==> config.mk <==
export PLATFORM = asap7
export DESIGN_NAME = calc_op_sequencer
export DESIGN_NICKNAME = d
export VERILOG_FILES = /design/src/rtl/calc_seq_pkg.sv /design/src/rtl/add16_shared.sv /design/src/rtl/calc_op_sequencer.sv
export SDC_FILE = /design/constraint.sdc
export NUM_CORES = 1
export LEC_CHECK = 0
export BUFFER_PORTS_ARGS = -buffer_cell BUFx2_ASAP7_75t_R
export CORE_ASPECT_RATIO = 1.2
export CORE_UTILIZATION = 44
export CORNER = BC
export CTS_CLUSTER_SIZE = 8
export DETAILED_ROUTE_END_ITERATION = 10
export PLACE_DENSITY = 0.66
export SETUP_SLACK_MARGIN = 5.0
export SKIP_LAST_GASP = 1
export SYNTH_ARGS = -nofsm -noshare
export SYNTH_HDL_FRONTEND = slang
export SYNTH_SLANG_ARGS = --single-unit
==> constraint.sdc <==
# times in ps, capacitances in fF
create_clock -name clk -period 320 [get_ports clk]
set_input_delay 32 -clock clk [delete_from_list [all_inputs] [get_ports clk]]
set_output_delay 32 -clock clk [all_outputs]
set_load 2 [all_outputs]
==> src/rtl/calc_seq_pkg.sv <==
// Shared types and constants for the calculator op sequencer.
// Op encodings, FSM states and datapath widths.
package calc_seq_pkg;

  localparam int DATA_W    = 16;
  localparam int MUL_ITERS = 16;
  localparam int CNT_W     = $clog2(MUL_ITERS);

  localparam logic [CNT_W-1:0] LAST_ITER =
    CNT_W'(MUL_ITERS - 1);

  typedef enum logic [1:0] {
    OP_ADD  = 2'b00,
    OP_SUB  = 2'b01,
    OP_MUL  = 2'b10,
    OP_RSVD = 2'b11
  } op_e;

  typedef enum logic [1:0] {
    IDLE   = 2'b00,
    EXEC   = 2'b01,
    FINISH = 2'b10
  } state_e;

  function automatic logic is_mul(input op_e o);
    return o == OP_MUL;
  endfunction

endpackage

==> src/rtl/add16_shared.sv <==
// Shared 16-bit adder: x + (inv ? ~y : y) + cin.
// Carry-out is the 17th bit of the sum.
module add16_shared
  import calc_seq_pkg::*;
(
  input  logic [DATA_W-1:0] x,
  input  logic [DATA_W-1:0] y,
  input  logic              inv,
  input  logic              cin,
  output logic [DATA_W-1:0] sum,
  output logic              cout
);

  logic [DATA_W-1:0] y_eff;
  logic [DATA_W:0]   full;

  // conditional inversion then a single wide add
  always_comb begin
    y_eff = inv ? ~y : y;
    full  = {1'b0, x}
          + {1'b0, y_eff}
          + {{DATA_W{1'b0}}, cin};
  end

  assign sum  = full[DATA_W-1:0];
  assign cout = full[DATA_W];

endmodule

==> src/rtl/calc_op_sequencer.sv <==
// ADD/SUB/MUL sequencer around one shared adder.
// MUL is 16-cycle shift-add; other ops take one cycle.
module calc_op_sequencer
  import calc_seq_pkg::*;
(
  input  logic              clk,
  input  logic              rst,
  input  logic              start,
  input  logic [1:0]        op,
  input  logic [DATA_W-1:0] a,
  input  logic [DATA_W-1:0] b,
  output logic              busy,
  output logic              done,
  output logic [DATA_W-1:0] result,
  output logic              ovf,
  output logic              err
);

  state_e            state;
  state_e            state_nx;
  op_e               op_q;
  logic [DATA_W-1:0] mcand;
  logic [DATA_W-1:0] lo;
  logic [DATA_W-1:0] hi;
  logic [CNT_W-1:0]  cnt;

  logic              accept;
  logic              last;

  logic [DATA_W-1:0] add_x;
  logic [DATA_W-1:0] add_y;
  logic              add_inv;
  logic              add_cin;
  logic [DATA_W-1:0] add_sum;
  logic              add_cout;

  logic [DATA_W-1:0] hi_nx;
  logic [DATA_W-1:0] lo_nx;

  assign accept = start && (state != EXEC);
  assign last   = !is_mul(op_q) || (cnt == LAST_ITER);

  // state register
  always_ff @(posedge clk or negedge rst) begin
    if (!rst) begin
      state <= IDLE;
    end else begin
      state <= state_nx;
    end
  end

  // next-state logic
  always_comb begin
    state_nx = state;
    unique case (state)
      IDLE:    if (start) state_nx = EXEC;
      EXEC:    if (last)  state_nx = FINISH;
      FINISH:  state_nx = start ? EXEC : IDLE;
      default: state_nx = IDLE;
    endcase
  end

  // status outputs decoded from the state register
  always_comb begin
    busy = (state == EXEC);
    done = (state == FINISH);
  end

  // adder input mux: A op B, or hi + (lsb ? mcand : 0)
  always_comb begin
    add_x   = mcand;
    add_y   = lo;
    add_inv = 1'b0;
    add_cin = 1'b0;
    case (op_q)
      OP_SUB: begin
        add_inv = 1'b1;
        add_cin = 1'b1;
      end
      OP_MUL: begin
        add_x = hi;
        add_y = lo[0] ? mcand : '0;
      end
      default: ;
    endcase
  end

  add16_shared u_add (
    .x    (add_x),
    .y    (add_y),
    .inv  (add_inv),
    .cin  (add_cin),
    .sum  (add_sum),
    .cout (add_cout)
  );

  // {carry, hi, lo} shifted right by one
  always_comb begin
    hi_nx = {add_cout, add_sum[DATA_W-1:1]};
    lo_nx = {add_sum[0], lo[DATA_W-1:1]};
  end

  // operand latch and multiply accumulators
  always_ff @(posedge clk or negedge rst) begin
    if (!rst) begin
      op_q  <= OP_ADD;
      mcand <= '0;
      lo    <= '0;
      hi    <= '0;
      cnt   <= '0;
    end else if (accept) begin
      op_q  <= op_e'(op);
      mcand <= a;
      lo    <= b;
      hi    <= '0;
      cnt   <= '0;
    end else if (state == EXEC && is_mul(op_q)) begin
      hi  <= hi_nx;
      lo  <= lo_nx;
      cnt <= cnt + 1'b1;
    end
  end

  // result/flags update only on the completing edge
  always_ff @(posedge clk or negedge rst) begin
    if (!rst) begin
      result <= '0;
      ovf    <= 1'b0;
      err    <= 1'b0;
    end else if (state == EXEC && last) begin
      case (op_q)
        OP_ADD: begin
          result <= add_sum;
          ovf    <= add_cout;
          err    <= 1'b0;
        end
        OP_SUB: begin
          result <= add_sum;
          ovf    <= ~add_cout;
          err    <= 1'b0;
        end
        OP_MUL: begin
          result <= lo_nx;
          ovf    <= |hi_nx;
          err    <= 1'b0;
        end
        default: begin
          result <= '0;
          ovf    <= 1'b0;
          err    <= 1'b1;
        end
      endcase
    end
  end

endmodule

# Word-level counts from Yosys, hierarchy flattened
# Cells that the tools add are included.
# W data, S select, Z words.
# word_totals
elab_cells,52
reg_bits,74
out_inout_bits,20
in_bits,37
# op_classes
addsub,3
n_reduce_logical,12
n_eq_ne,8
bitwise_logic,2
n_mux,18
# ops
operator,n
$mux W16,8
$pmux W16 S2,1
$add A16 B16 Y17,1
$add A17 B1 Y17,1
$not A16 Y16,1
$reduce_or A16 Y1,1
$mux W4,2
$pmux W2 S3,1
$add A4 B1 Y4 const B,1
$eq A2 B1 Y1 const B,2
$eq A2 B2 Y1 const B,2
$eq A4 B4 Y1 const B,1
$logic_not A2 Y1,2
$mux W2,2
$ne A2 B1 Y1 const B,2
$logic_and A1 B1 Y1,3
$mux W1,3
$pmux W1 S3,1
$reduce_or A3 Y1,1
$ne A2 B2 Y1 const B,1
$reduce_and A2 Y1,1
$reduce_bool A2 Y1,1
$reduce_or A2 Y1,1
$logic_not A1 Y1,1
other kinds (2),2

# Longest topological paths before layout
# Gate-level depths: netlist (run 1).
# depth
depth_word,8
depth_mapped,14

# Cells and area by module
# Synthesis (run 1) repeated with hierarchy kept, for this count alone.
# hier_totals
cells_unflattened,637
area_unflattened_um2,85.687
# by_module_without_submodules
mod,cells_each,seq_area_each_um2,n_inst,area_each_um2
calc_op_sequencer,418,28.052,1,60.769
add16_shared,219,0.000,1,24.917

# Worst setup path after synthesis (run 1)
# OpenSTA, ideal clock, no wires.
# synth_timing
path_type,register to register
from,reg op_q[1]
to,reg ovf
t_arrival_ps,325.2
setup_slack_ps,-10.7
path_stages_with_launch,14
setup_ps,5.5
required_ps,314.5
path_buffers,1
path_cell_list,DFFASRHQNx1 INVx1 BUFx2 AND3x1 OR2x2 FAx1 INVx1 OA211x2 OAI21x1 XOR2x2 OR5x1 OR5x1 OR4x1 OA31x2
# synth_between
elab_chain_len,8
elab_cells_between_ends,16
classes_between,add/sub: 2; eq/ne: 2; mux: 5; bitwise: 2; reduce/logical: 5
# synth_rtl
item,line,text
"start, declared",calc_op_sequencer.sv:21,op_e op_q;
"start signal, assigned",calc_op_sequencer.sv:112,op_q <= op_e'(op);
$eq A2 B2 Y1,"calc_seq_pkg.sv:26, calc_op_sequencer.sv:75, calc_op_sequencer.sv:131",
$mux W16,calc_op_sequencer.sv:75,case (op_q)
$not A16 Y16,add16_shared.sv:19,y_eff = inv ? ~y : y;
$mux W16,add16_shared.sv:19,
$add A16 B16 Y17,add16_shared.sv:21,"+ {1'b0, y_eff}"
$add A17 B1 Y17,add16_shared.sv:22,"+ {{DATA_W{1'b0}}, cin};"
$reduce_or A16 Y1 or $not A1 Y1 (tied branches),"calc_op_sequencer.sv:144, calc_op_sequencer.sv:139",
$pmux W1 S3,calc_op_sequencer.sv:131,case (op_q)
"end signal, assigned",calc_op_sequencer.sv:134,ovf <= add_cout;
"end signal, assigned",calc_op_sequencer.sv:139,ovf <= ~add_cout;
"end signal, assigned",calc_op_sequencer.sv:144,ovf <= |hi_nx;
"end, declared",calc_op_sequencer.sv:15,"output logic ovf,"
# Parallel ways exist; a longest one is shown, timed or not.
# A chain may end at the register's enable or synchronous reset.

# Final worst setup path (run 1)
# Ends and elaborated chain as after synthesis.

==> results of run 1 <==
-- cells in the mapped netlist, drive strengths merged (4+ instances only) --
| cell type | number | share of area (%) |
|---|---|---|
| OR2 | 18 | 1.8 |
| AND3 | 36 | 3.5 |
| AND2 | 26 | 2.5 |
| XOR2 | 20 | 3.6 |
| INV | 68 | 3.3 |
| XNOR2 | 25 | 4.5 |
| AO221 | 25 | 4.1 |
| NOR2 | 24 | 2.3 |
| DFFASRHQN | 74 | 31 |
| OA21 | 55 | 6.3 |
| NAND2 | 39 | 3.8 |
| AOI21 | 10 | 1.3 |
| OA211 | 22 | 2.9 |
| AO21 | 60 | 5.9 |
| OR5 | 6 | 0.78 |
| MAJ | 5 | 0.73 |
| OAI21 | 17 | 2.2 |
| AO22 | 6 | 0.88 |
| OAI22 | 4 | 0.65 |
| OR4 | 10 | 1.1 |
| BUF | 57 | 4.8 |
| NOR3 | 5 | 0.89 |
| AO32 | 18 | 2.3 |
| OR3 | 40 | 3.9 |
-- tightest hold or removal path, stage by stage --
cell and delay [ps]:
BUFx2 11, AND3x1 11, AO21x1 13
-- how the worst max path moves through the flow --
stage / startpoint / endpoint / slack [ps] / cells after the start
final: op_q[1] / ovf / -14 / 11
after global routing: op_q[1] / ovf / -21 / 12
after CTS: op_q[1] / ovf / -12 / 12
after detailed placement: op_q[1] / ovf / -14 / 12
after global placement: op_q[1] / ovf / -10 / 12
after floorplan: op_q[0] / ovf / 6 / 12
-- kinds of logic after synthesis --
kind of cell / synth area share, %
other: 0.04879
and+or+nand+nor: 21.39
AOI/OAI and AO/OA: 30.12
DFF: 31.29
xor gates and xnor gates: 8.083
buffers and inverters: 8.115
adders and majority gates: 0.9595
-- layout by cell type, fill, tap and decap left out, drive strengths merged, types with 4 or more instances in the layout --
master,synthesis,routed
INV,68,74
OR4,10,10
DFFASRHQN,74,74
NOR2,24,24
AND2,26,26
OR5,6,6
OR2,18,18
AO32,18,18
OAI21,17,17
XNOR2,25,25
OR3,40,40
AOI21,10,10
BUF,57,176
NOR3,5,5
NAND2,39,39
OAI22,4,4
AO21,60,60
OA211,22,22
AND3,36,36
AO221,25,25
TIEHI,1,74
MAJ,5,5
XOR2,20,20
OA21,55,55
AO22,6,6
-- through the flow --
stage	std cells	hold slack, ps	cell area (um2)	setup slack (ps)	setup TNS (ps)
2_1_floorplan	767	15.10	92.96	6.488	0
3_3_place_gp	953	25.89	102.9	-9.504	-19.65
3_5_place_dp	953	25.96	102.9	-13.67	-26.76
4_1_cts	1002	1.018	107.2	-12.32	-21.85
5_1_grt	1006	1.593	107.5	-21.21	-74.81
6_report	1006	3.756	107.5	-14.04	-32.05
-- flip-flops by register name, indices dropped and copies added, names as in the netlist --
name,flops
ovf,1
err,1
hi,16
state,2
lo,16
cnt,4
mcand,16
op_q,2
result,16
-- layer usage --
| layer | global-route usage, % | part of all wire [%] | up-vias |
|---|---|---|---|
| M7 | 0 | 0 | - |
| M6 | 0 | 0 | 0 |
| M5 | 2.203 | 2.1 | 0 |
| M4 | 2.126 | 9.5 | 48 |
| M3 | 19.95 | 49 | 491 |
| M2 | 24.10 | 40 | 4105 |
| M1 | - | - | 2772 |
-- layout make-up --
| type | instances | area, um2 |
|---|---|---|
| tie | 74 | 3.237 |
| fill | 1098 | 91.97 |
| multi-input combinational | 494 | 54.37 |
| inverter | 68 | 3.003 |
| clock buffer | 10 | 1.152 |
| tap | 114 | 3.324 |
| clock inverter | 6 | 0.4811 |
| timing repair buffer | 166 | 13.87 |
| sequential | 74 | 28.05 |
-- power by group through the flow --
stage	clock network, mW	logic, mW	registers (mW)
after floorplan	0	2.22	0.654
after global placement	0	2.70	0.686
after detailed placement	0	2.73	0.688
after CTS	0.238	2.77	0.679
after global routing	0.249	2.88	0.689
final	0.236	2.79	0.680
-- timing repair --
action / CTS / global route
endpoints found under the setup margin: 7 / 11
pin swaps: 10 / 9
hold endpoints to repair: 28 / 3
gates resized for setup: 4 / 1
setup buffers: 3 / 1
hold buffers: 30 / 3
cloned: 0 / 0
==> reports/metrics.yaml, run 1 <==
clock_sinks: 74
cts_made_buffers: 9
num_vias: 7416
grt_usage_pct: 9.922
wl_m2_um: 848
synth_ff_type: "DFFASRHQNx1"
grt_pass1_vias: 6649
worst-path-buf-inv: 1
dieArea_um2: 265.1
critical_path.startpoint_type: "register"
synth.distinct_cells: 40
first_iter_violations: 223
async_flop_share_pct: 100.0
peakVddDrop_mv: 7.311
synth_warnings: 1
start_util_pct: 44.95
min_path_type: "input pin to register"
holdPathStages: 3
setup_slack_ps: -14.04
crit_slowest_cell: "DFFASRHQNx1"
wl_m3_um: 1044
power.internal_mw: 2.120
worstPathRequired_ps: 365
rrSetupSlack_ps: -14
crit_path_max_incr_delay_ps: 55
critPathArrivalTime_ps: 379
synth_seq_cells: 74
syn-cell-area_um2: 89.65
grt_max_degree: 74
power_mw: 3.703
hold_viol: 0
place.gp.congestion: 0.6006
crit_fanout: 6
worst_pin_slew_ps: 149.7
wirelength_um: 2142
setup_viol: 6
core-area_um2: 199.5
route.m4.wl_um: 203
syn_to_final_growth_pct: 19.89
switchingPower_mw: 1.583
max_clock_freq_ghz: 2.994
drive_gt1_share_pct: 40.81
die_height_um: 17.64
r2r-start: "op_q[1]"
fin_skew_ps: 3.577
fin_util_pct: 53.89
post-route-drc-count: 0
synth_cells: 694
rr_worst_depth: 11
worstPathCellList: "BUFx6f, OR3x1, OA211x2, OR4x1, OA211x2, OAI21x1, XOR2x2, OR5x1, OR5x1, OR4x1, OA31x2"
crit_type: "register to register"
crit_family: "simple AND/OR/NAND/NOR gates"
io_buffers: 56
endpoint_kind: "register"
fin_crit_sh_pct: 104.4
failed_checks: "setup timing"
clkPwrFrac_pct: 6.4
dr.pass1.iters: 4
p_comb_share_pct: 75.2
layout.nets: 925
slew_headroom_pct: 53.21
avgSynthCellArea_um2: 0.1292
hold_path_end: "mcand[9]"
r2r-end: "ovf"
rsz0062_at_grt: "yes"
outcome: "finished with violations"
drt-vias-per-instance: 7.372
min_period_ps: 334.0
slew_viol_final: 0
die_w_um: 15.03
num_rows: 57
pwr-share-seq_pct: 18.4
root_buffer: "BUFx4"
cts-htree-levels: 3
dpl.hpwl_um: 1661
swShare_pct: 42.76
cts_tree: "done"
num_antenna_cells: 0
drv_cap: 0
wire_per_inst_um: 2.129
grt_overflow: 0
cts.clk_slew.worst_paths_ps: 19
yosysSeqAreaShare_pct: 31.29
hold_start: "a[9]"
clk_path_buf_depth: 2
grt_pass1_wl_um: 3379
clk_latency_ps: 50
antenna_left: 0
io_pins: 57
p_leak_nw: 58.10
powerDensity_mw_per_mm2: 34450
No activity file was read; power rests on OpenSTA's default activity.
==> run 2: changes to the inputs <==
--- a/config.mk
+++ b/config.mk
@@ -7,11 +7,10 @@
 export LEC_CHECK = 0
 export BUFFER_PORTS_ARGS = -buffer_cell BUFx2_ASAP7_75t_R
 export CORE_ASPECT_RATIO = 1.2
-export CORE_UTILIZATION = 44
+export CORE_UTILIZATION = 40
 export CORNER = BC
-export CTS_CLUSTER_SIZE = 8
+export CTS_BUF_LIST = BUFx2_ASAP7_75t_R BUFx4_ASAP7_75t_R BUFx8_ASAP7_75t_R
 export DETAILED_ROUTE_END_ITERATION = 10
-export PLACE_DENSITY = 0.66
 export SETUP_SLACK_MARGIN = 5.0
 export SKIP_LAST_GASP = 1
 export SYNTH_ARGS = -nofsm -noshare
==> run 2 against run 1 <==
Sequential share of layout area down 0.47 points. Sequential power is essentially flat. The run still ends with setup timing unresolved. Critical path type unchanged. Die area is 8.7% higher. Non-clock buffer count up 13. Setup slack better by 9.2 ps. Register-to-register slack improved by 9 ps. Cell area rose by 1.8%. Critical endpoint unchanged. Combinational power increased by 3%.
==> reports/metrics.yaml, run 2 (synthesis gave the netlist of run 1 again) <==
busiest_layer: "M2"
num_vias: 7425
post-place-ws_ps: -4.912
endpoint_kind: "register"
worstPathRequired_ps: 364
place.gp.congestion: 0.5983
drv_cap: 0
holdPathStages: 3
crit_slowest_cell: "DFFASRHQNx1"
grt_pass1_vias: 6656
min_period_ps: 324.8
clk_path_buf_depth: 2
syn_to_final_growth_pct: 22.09
critical_path.startpoint_type: "register"
drt-vias-per-instance: 7.244
tns_ps: -4.937
fin_worst_hold_slack_ps: 3.872
worst-path-buf-inv: 2
p_leak_nw: 59.86
powerDensity_mw_per_mm2: 34370
dr.pass1.iters: 6
post-route-drc-count: 0
worstPathCellList: "BUFx6f, XNOR2x2, AO221x1, FAx1, INVx1, OA211x2, OAI21x1, AO21x1, XOR2x2, OR5x1, OR4x1, OA31x2"
layout.nets: 938
root_buffer: "BUFx4"
io_pins: 57
power_mw: 3.762
num_rows: 60
min_path_type: "input pin to register"
cts_made_buffers: 9
wire_per_inst_um: 2.171
slew_headroom_pct: 57.71
die_height_um: 18.40
first_iter_violations: 220
final_cell_mix: "BUFx2, BUFx3, DFFASRHQNx1, TIEHIx1, INVx1"
crit_path_max_incr_delay_ps: 47
dpl_cell_area_um2: 104.1
rr_worst_depth: 12
core-area_um2: 220.5
fin_crit_sh_pct: 101.5
fin_area_um2: 109.5
dpl.hpwl_um: 1721
clock_sinks: 74
io_buffers: 56
hold_viol: 0
peakVddDrop_mv: 8.853
cts-htree-levels: 3
grt_usage_pct: 9.239
drive_gt1_share_pct: 41.55
antenna_left: 0
fin_skew_ps: 3.919
grt_max_degree: 42
rsz0062_at_grt: "yes"
failed_checks: "setup timing"
m2_usage_pct: 22.68
worst_pin_slew_ps: 135.3
crit_fanout: 8
dieArea_um2: 288.2
gr-usage-m4_pct: 1.738
grt_overflow: 0
max_clock_freq_ghz: 3.079
critPathArrivalTime_ps: 369
wirelength_um: 2225
crit_type: "register to register"
setup_viol: 2
outcome: "finished with violations"
grt_pass1_wl_um: 3420
start_util_pct: 40.67
clk_latency_ps: 49
cts_tree: "done"
num_antenna_cells: 0
grtUsagem3_pct: 18.32
layout_commonest_cell: "BUFx2"
setup_slack_ps: -4.793
slew_viol_final: 0
critical_path_cell_count: 12
die_w_um: 15.67
crit_family: "compound AO/OA/AOI/OAI gates"
cts.clk_slew.worst_paths_ps: 18
run 2: changes by cell type in the layout (fill, tap and decap cells not counted), sizes merged:
cell	previous run	this run
BUF	176	189
run 2: timing repair:
| action | in CTS | in global routing |
|---|---|---|
| setup buffers | 7 | 4 |
| pin swaps | 4 | 8 |
| gates cloned | 1 | 0 |
| hold buffers | 27 | 1 |
| setup endpoints to repair | 6 | 7 |
| hold endpoints to repair | 27 | 1 |
| resized for setup | 7 | 5 |
run 2: report_power, final:
group / internal (mW) / total, mW / switching (mW)
combinational: 1.55 / 2.87 / 1.32
clock: 0.0882 / 0.214 / 0.126
sequential: 0.529 / 0.679 / 0.150
total: 2.17 / 3.76 / 1.59
run 2: final cells by class:
type	count	area, um2
clock buffers	10	1.094
clock inverters	6	0.3791
fillers	1173	111.0
inverters	68	3.018
multi-input cells	494	54.47
flip-flops and latches	74	28.05
well taps	120	3.499
tie cells	74	3.237
repair buffers	179	15.70
run 2: worst paths after layout:
kind	startpoint	to	slack, ps
min in group asynchronous	rst	hi[3]	9
max reg2reg	op_q[0]	ovf	-5
max	op_q[0]	ovf	-5
max in group asynchronous	rst	mcand[10]	242
min	a[13]	mcand[13]	4
min reg2reg	err	err	38
run 2: worst min-delay path: stages:
cell and delay, ps:
BUFx2 11, AND3x1 10, AO21x1 13
run 2: per-layer routing:
metal  vias to the layer above  routed length [um]
M7                           -                   0
M6                           0                   0
M5                           0                  52
M4                          34                 179
M3                         469                1076
M2                        4124                 916
M1                        2798                   -
run 2: per-stage QoR:
step | instances | util, %
CTS | 1020 | 49.32
global placement | 969 | 47.23
floorplan | 767 | -
finish | 1025 | 49.65
detailed placement | 969 | 47.23
global route | 1025 | 49.65
==> run 3: changes to the inputs <==
--- a/config.mk
+++ b/config.mk
@@ -5,12 +5,14 @@
 export SDC_FILE = /design/constraint.sdc
 export NUM_CORES = 1
 export LEC_CHECK = 0
+export ABC_AREA = 1
 export BUFFER_PORTS_ARGS = -buffer_cell BUFx2_ASAP7_75t_R
 export CORE_ASPECT_RATIO = 1.2
 export CORE_UTILIZATION = 40
 export CORNER = BC
 export CTS_BUF_LIST = BUFx2_ASAP7_75t_R BUFx4_ASAP7_75t_R BUFx8_ASAP7_75t_R
 export DETAILED_ROUTE_END_ITERATION = 10
+export REMOVE_ABC_BUFFERS = 1
 export SETUP_SLACK_MARGIN = 5.0
 export SKIP_LAST_GASP = 1
 export SYNTH_ARGS = -nofsm -noshare
==> constraint.sdc (replaced) <==
# times in ps, capacitances in fF
create_clock -name clk -period 320 [get_ports clk]
set_input_delay 32 -clock clk [delete_from_list [all_inputs] [get_ports clk]]
set_output_delay 32 -clock clk [all_outputs]
set_load 0.5 [all_outputs]
==> run 3 against run 2 <==
The run still ends with setup timing unresolved. Worst hold slack improved by 0.083 ps. Register-to-register slack got worse by 7 ps. Setup slack got worse by 7.2 ps. Non-clock buffer count increased by 81. Count of clock-buffer cells in the layout unchanged. Maximum frequency decreased by 2.2%. Sequential cell count unchanged. Critical endpoint unchanged. Clock skew increased by 0.29 ps.
==> reports/metrics.yaml, run 3 <==
grt_usage_pct: 9.895
dpl.hpwl_um: 1905
num_vias: 7786
synth_xor_area_share_pct: 3.071
clk_latency_ps: 50
drive_gt1_share_pct: 34.04
min_period_ps: 332.0
synth.distinct_cells: 35
wire_per_inst_um: 2.024
first_iter_violations: 109
multi_input_area_um2: 58.63
worstPathRequired_ps: 355
cts-htree-levels: 3
syn_to_final_growth_pct: 30.70
post-route-drc-count: 0
crit_family: "simple AND/OR/NAND/NOR gates"
die_w_um: 15.99
setup_slack_ps: -12.03
place.gp.congestion: 0.5907
layout.nets: 1111
rrSetupSlack_ps: -12
synthTopCellsByArea: "DFFASRHQNx1, NAND2x1, OAI21x1, NOR2x1, AOI21x1"
grt_overflow: 0
antenna_left: 0
final_cell_mix: "BUFx3, INVx1, NAND2x1"
drv_cap: 0
worst_pin_slew_ps: 192.4
rr_worst_depth: 18
crit_path_max_incr_delay_ps: 54
grt_pass1_vias: 7100
endpoint: "ovf"
synth_top_area_share_pct: 29.84
critical_path.startpoint_type: "register"
syn-cell-area_um2: 94.00
startpoint: "op_q[0]"
fin_skew_ps: 4.207
synthSimpleGateAreaFrac_pct: 27.92
slew_headroom_pct: 39.88
endpoint_kind: "register"
crit_slowest_cell: "DFFASRHQNx1"
root_buffer: "BUFx4"
worst-path-buf-inv: 4
synth_largest_area_cell: "DFFASRHQNx1"
synthAdderAreaFrac_pct: 0.4964
crit_type: "register to register"
rsz0062_at_grt: "yes"
dr.pass1.iters: 4
crit_fanout: 6
wirelength_um: 2429
io_buffers: 56
num_rows: 61
critical_path_cell_count: 18
synth_comb_area_leader: "compound AO/OA/AOI/OAI gates"
critPathArrivalTime_ps: 367
clk_path_buf_depth: 2
failed_checks: "setup timing"
cts.clk_slew.worst_paths_ps: 20
hold_viol: 0
min_path_type: "input pin to asynchronous set/reset pin"
yosysSeqAreaShare_pct: 29.84
r2r-start: "op_q[0]"
async_flop_share_pct: 100.0
core-area_um2: 229.5
outcome: "finished with violations"
setup_viol: 4
layout_commonest_cell: "BUFx3"
cts_made_buffers: 9
clock_sinks: 74
synth_seq_cells: 74
drt-vias-per-instance: 6.488
grt_max_degree: 75
die_height_um: 18.79
synth-compound-area-share_pct: 30.09
tns_ps: -28.50
synthTopCellsByCount: "NAND2x1, INVx1, NOR2x1, OAI21x1, DFFASRHQNx1"
synth_ff_type: "DFFASRHQNx1"
dieArea_um2: 300.5
synth_warnings: 1
fin_crit_sh_pct: 103.8
yosysMostFrequentCell: "NAND2x1"
synth_cells: 761
register_area_um2: 28.05
r2r-end: "ovf"
start_util_pct: 40.96
cts_tree: "done"
avgSynthCellArea_um2: 0.1235
grt_pass1_wl_um: 3684
io_pins: 57
worstPathCellList: "BUFx6f, XNOR2x2, BUFx6f, OAI21x1, NAND2x1, XOR2x2, NAND2x2, INVx1, AOI21x1, BUFx3, NOR2x2, OAI21x1, NAND2x1, NAND2x1, NOR2x1, NAND3x1, AOI21x1, AOI21x1"
max_clock_freq_ghz: 3.012
slew_viol_final: 0
fillers: 1333
num_antenna_cells: 0
run 3: changes by cell type after synthesis, moves of 17 or more:
| cell | change |
|---|---|
| AND3x1 | -27 |
| AO221x1 | -25 |
| AOI21x1 | +45 |
| BUFx2 | -33 |
| INVx1 | +37 |
| NAND2x1 | +67 |
| NOR2x1 | +76 |
| OA211x2 | -20 |
| OA21x2 | -48 |
| OAI21x1 | +62 |
| OR2x2 | -17 |
| OR3x1 | -39 |
| XNOR2x2 | -19 |
run 3: through the flow:
step                hold slack [ps]  setup WS (ps)  cells  instance area, um2  utilization, %
floorplan                     15.10         -181.8    801               94.17               -
global placement              39.29         -9.465   1132               116.1           50.58
detailed placement            39.50         -12.84   1132               116.1           50.58
CTS                           3.353         -7.152   1190               121.4           52.92
global route                 0.9890         -21.62   1200               122.9           53.54
finish                        3.955         -12.03   1200               122.9           53.54
run 3: area by class of cell:
cell class	count	area share [%]
clock buffer	10	0.8070
timing repair buffer	260	18.42
sequential	74	22.83
clock inverter	6	0.5697
tap	122	2.896
inverter	110	4.118
tie	74	2.635
multi-input combinational	544	47.72
run 3: repair_timing:
action	in CTS	in global routing
resized for setup	8	14
pin swaps	15	15
endpoints found under the hold margin	30	0
cloned	2	0
setup buffers	11	12
setup endpoints to repair	10	12
hold buffers	29	0
run 3: layer usage:
layer / wire [um] / part of all wire, % / up-vias / global-route usage (%)
M1: - / - / 3042 / -
M2: 865 / 36 / 4352 / 20.59
M3: 1347 / 55 / 347 / 23.48
M4: 167 / 6.9 / 45 / 1.774
M5: 49 / 2.0 / 0 / 1.643
M6: 0 / 0 / 0 / 0
M7: 0 / 0 / - / 0
run 3: worst min-delay path by stage:
stage          cells after the start        to  startpoint  slack (ps)
2_1_floorplan                      0    cnt[0]         rst          15
3_3_place_gp                       1    hi[10]      hi[10]          39
3_5_place_dp                       1    hi[10]      hi[10]          39
4_1_cts                            3  mcand[0]        a[0]           3
5_1_grt                            3  mcand[1]        a[1]           1
6_report                           3    hi[13]         rst           4
run 3: cell families (layout without fill, tap and decap cells):
family,after synthesis,after routing
xor+xnor,18,18
fa+ha+maj,3,3
simple gates,268,269
flops,74,74
buf+inv,143,386
compound gates,254,254
other cells,1,74
run 3: tightest hold or removal path: stages:
cell and delay (ps):
BUFx2 10, BUFx2 12, BUFx6f 23
Power of run 3 is left out: the tool's default activity adds up to more than one toggle a clock period on the data nets, which glitch-free logic cannot reach.
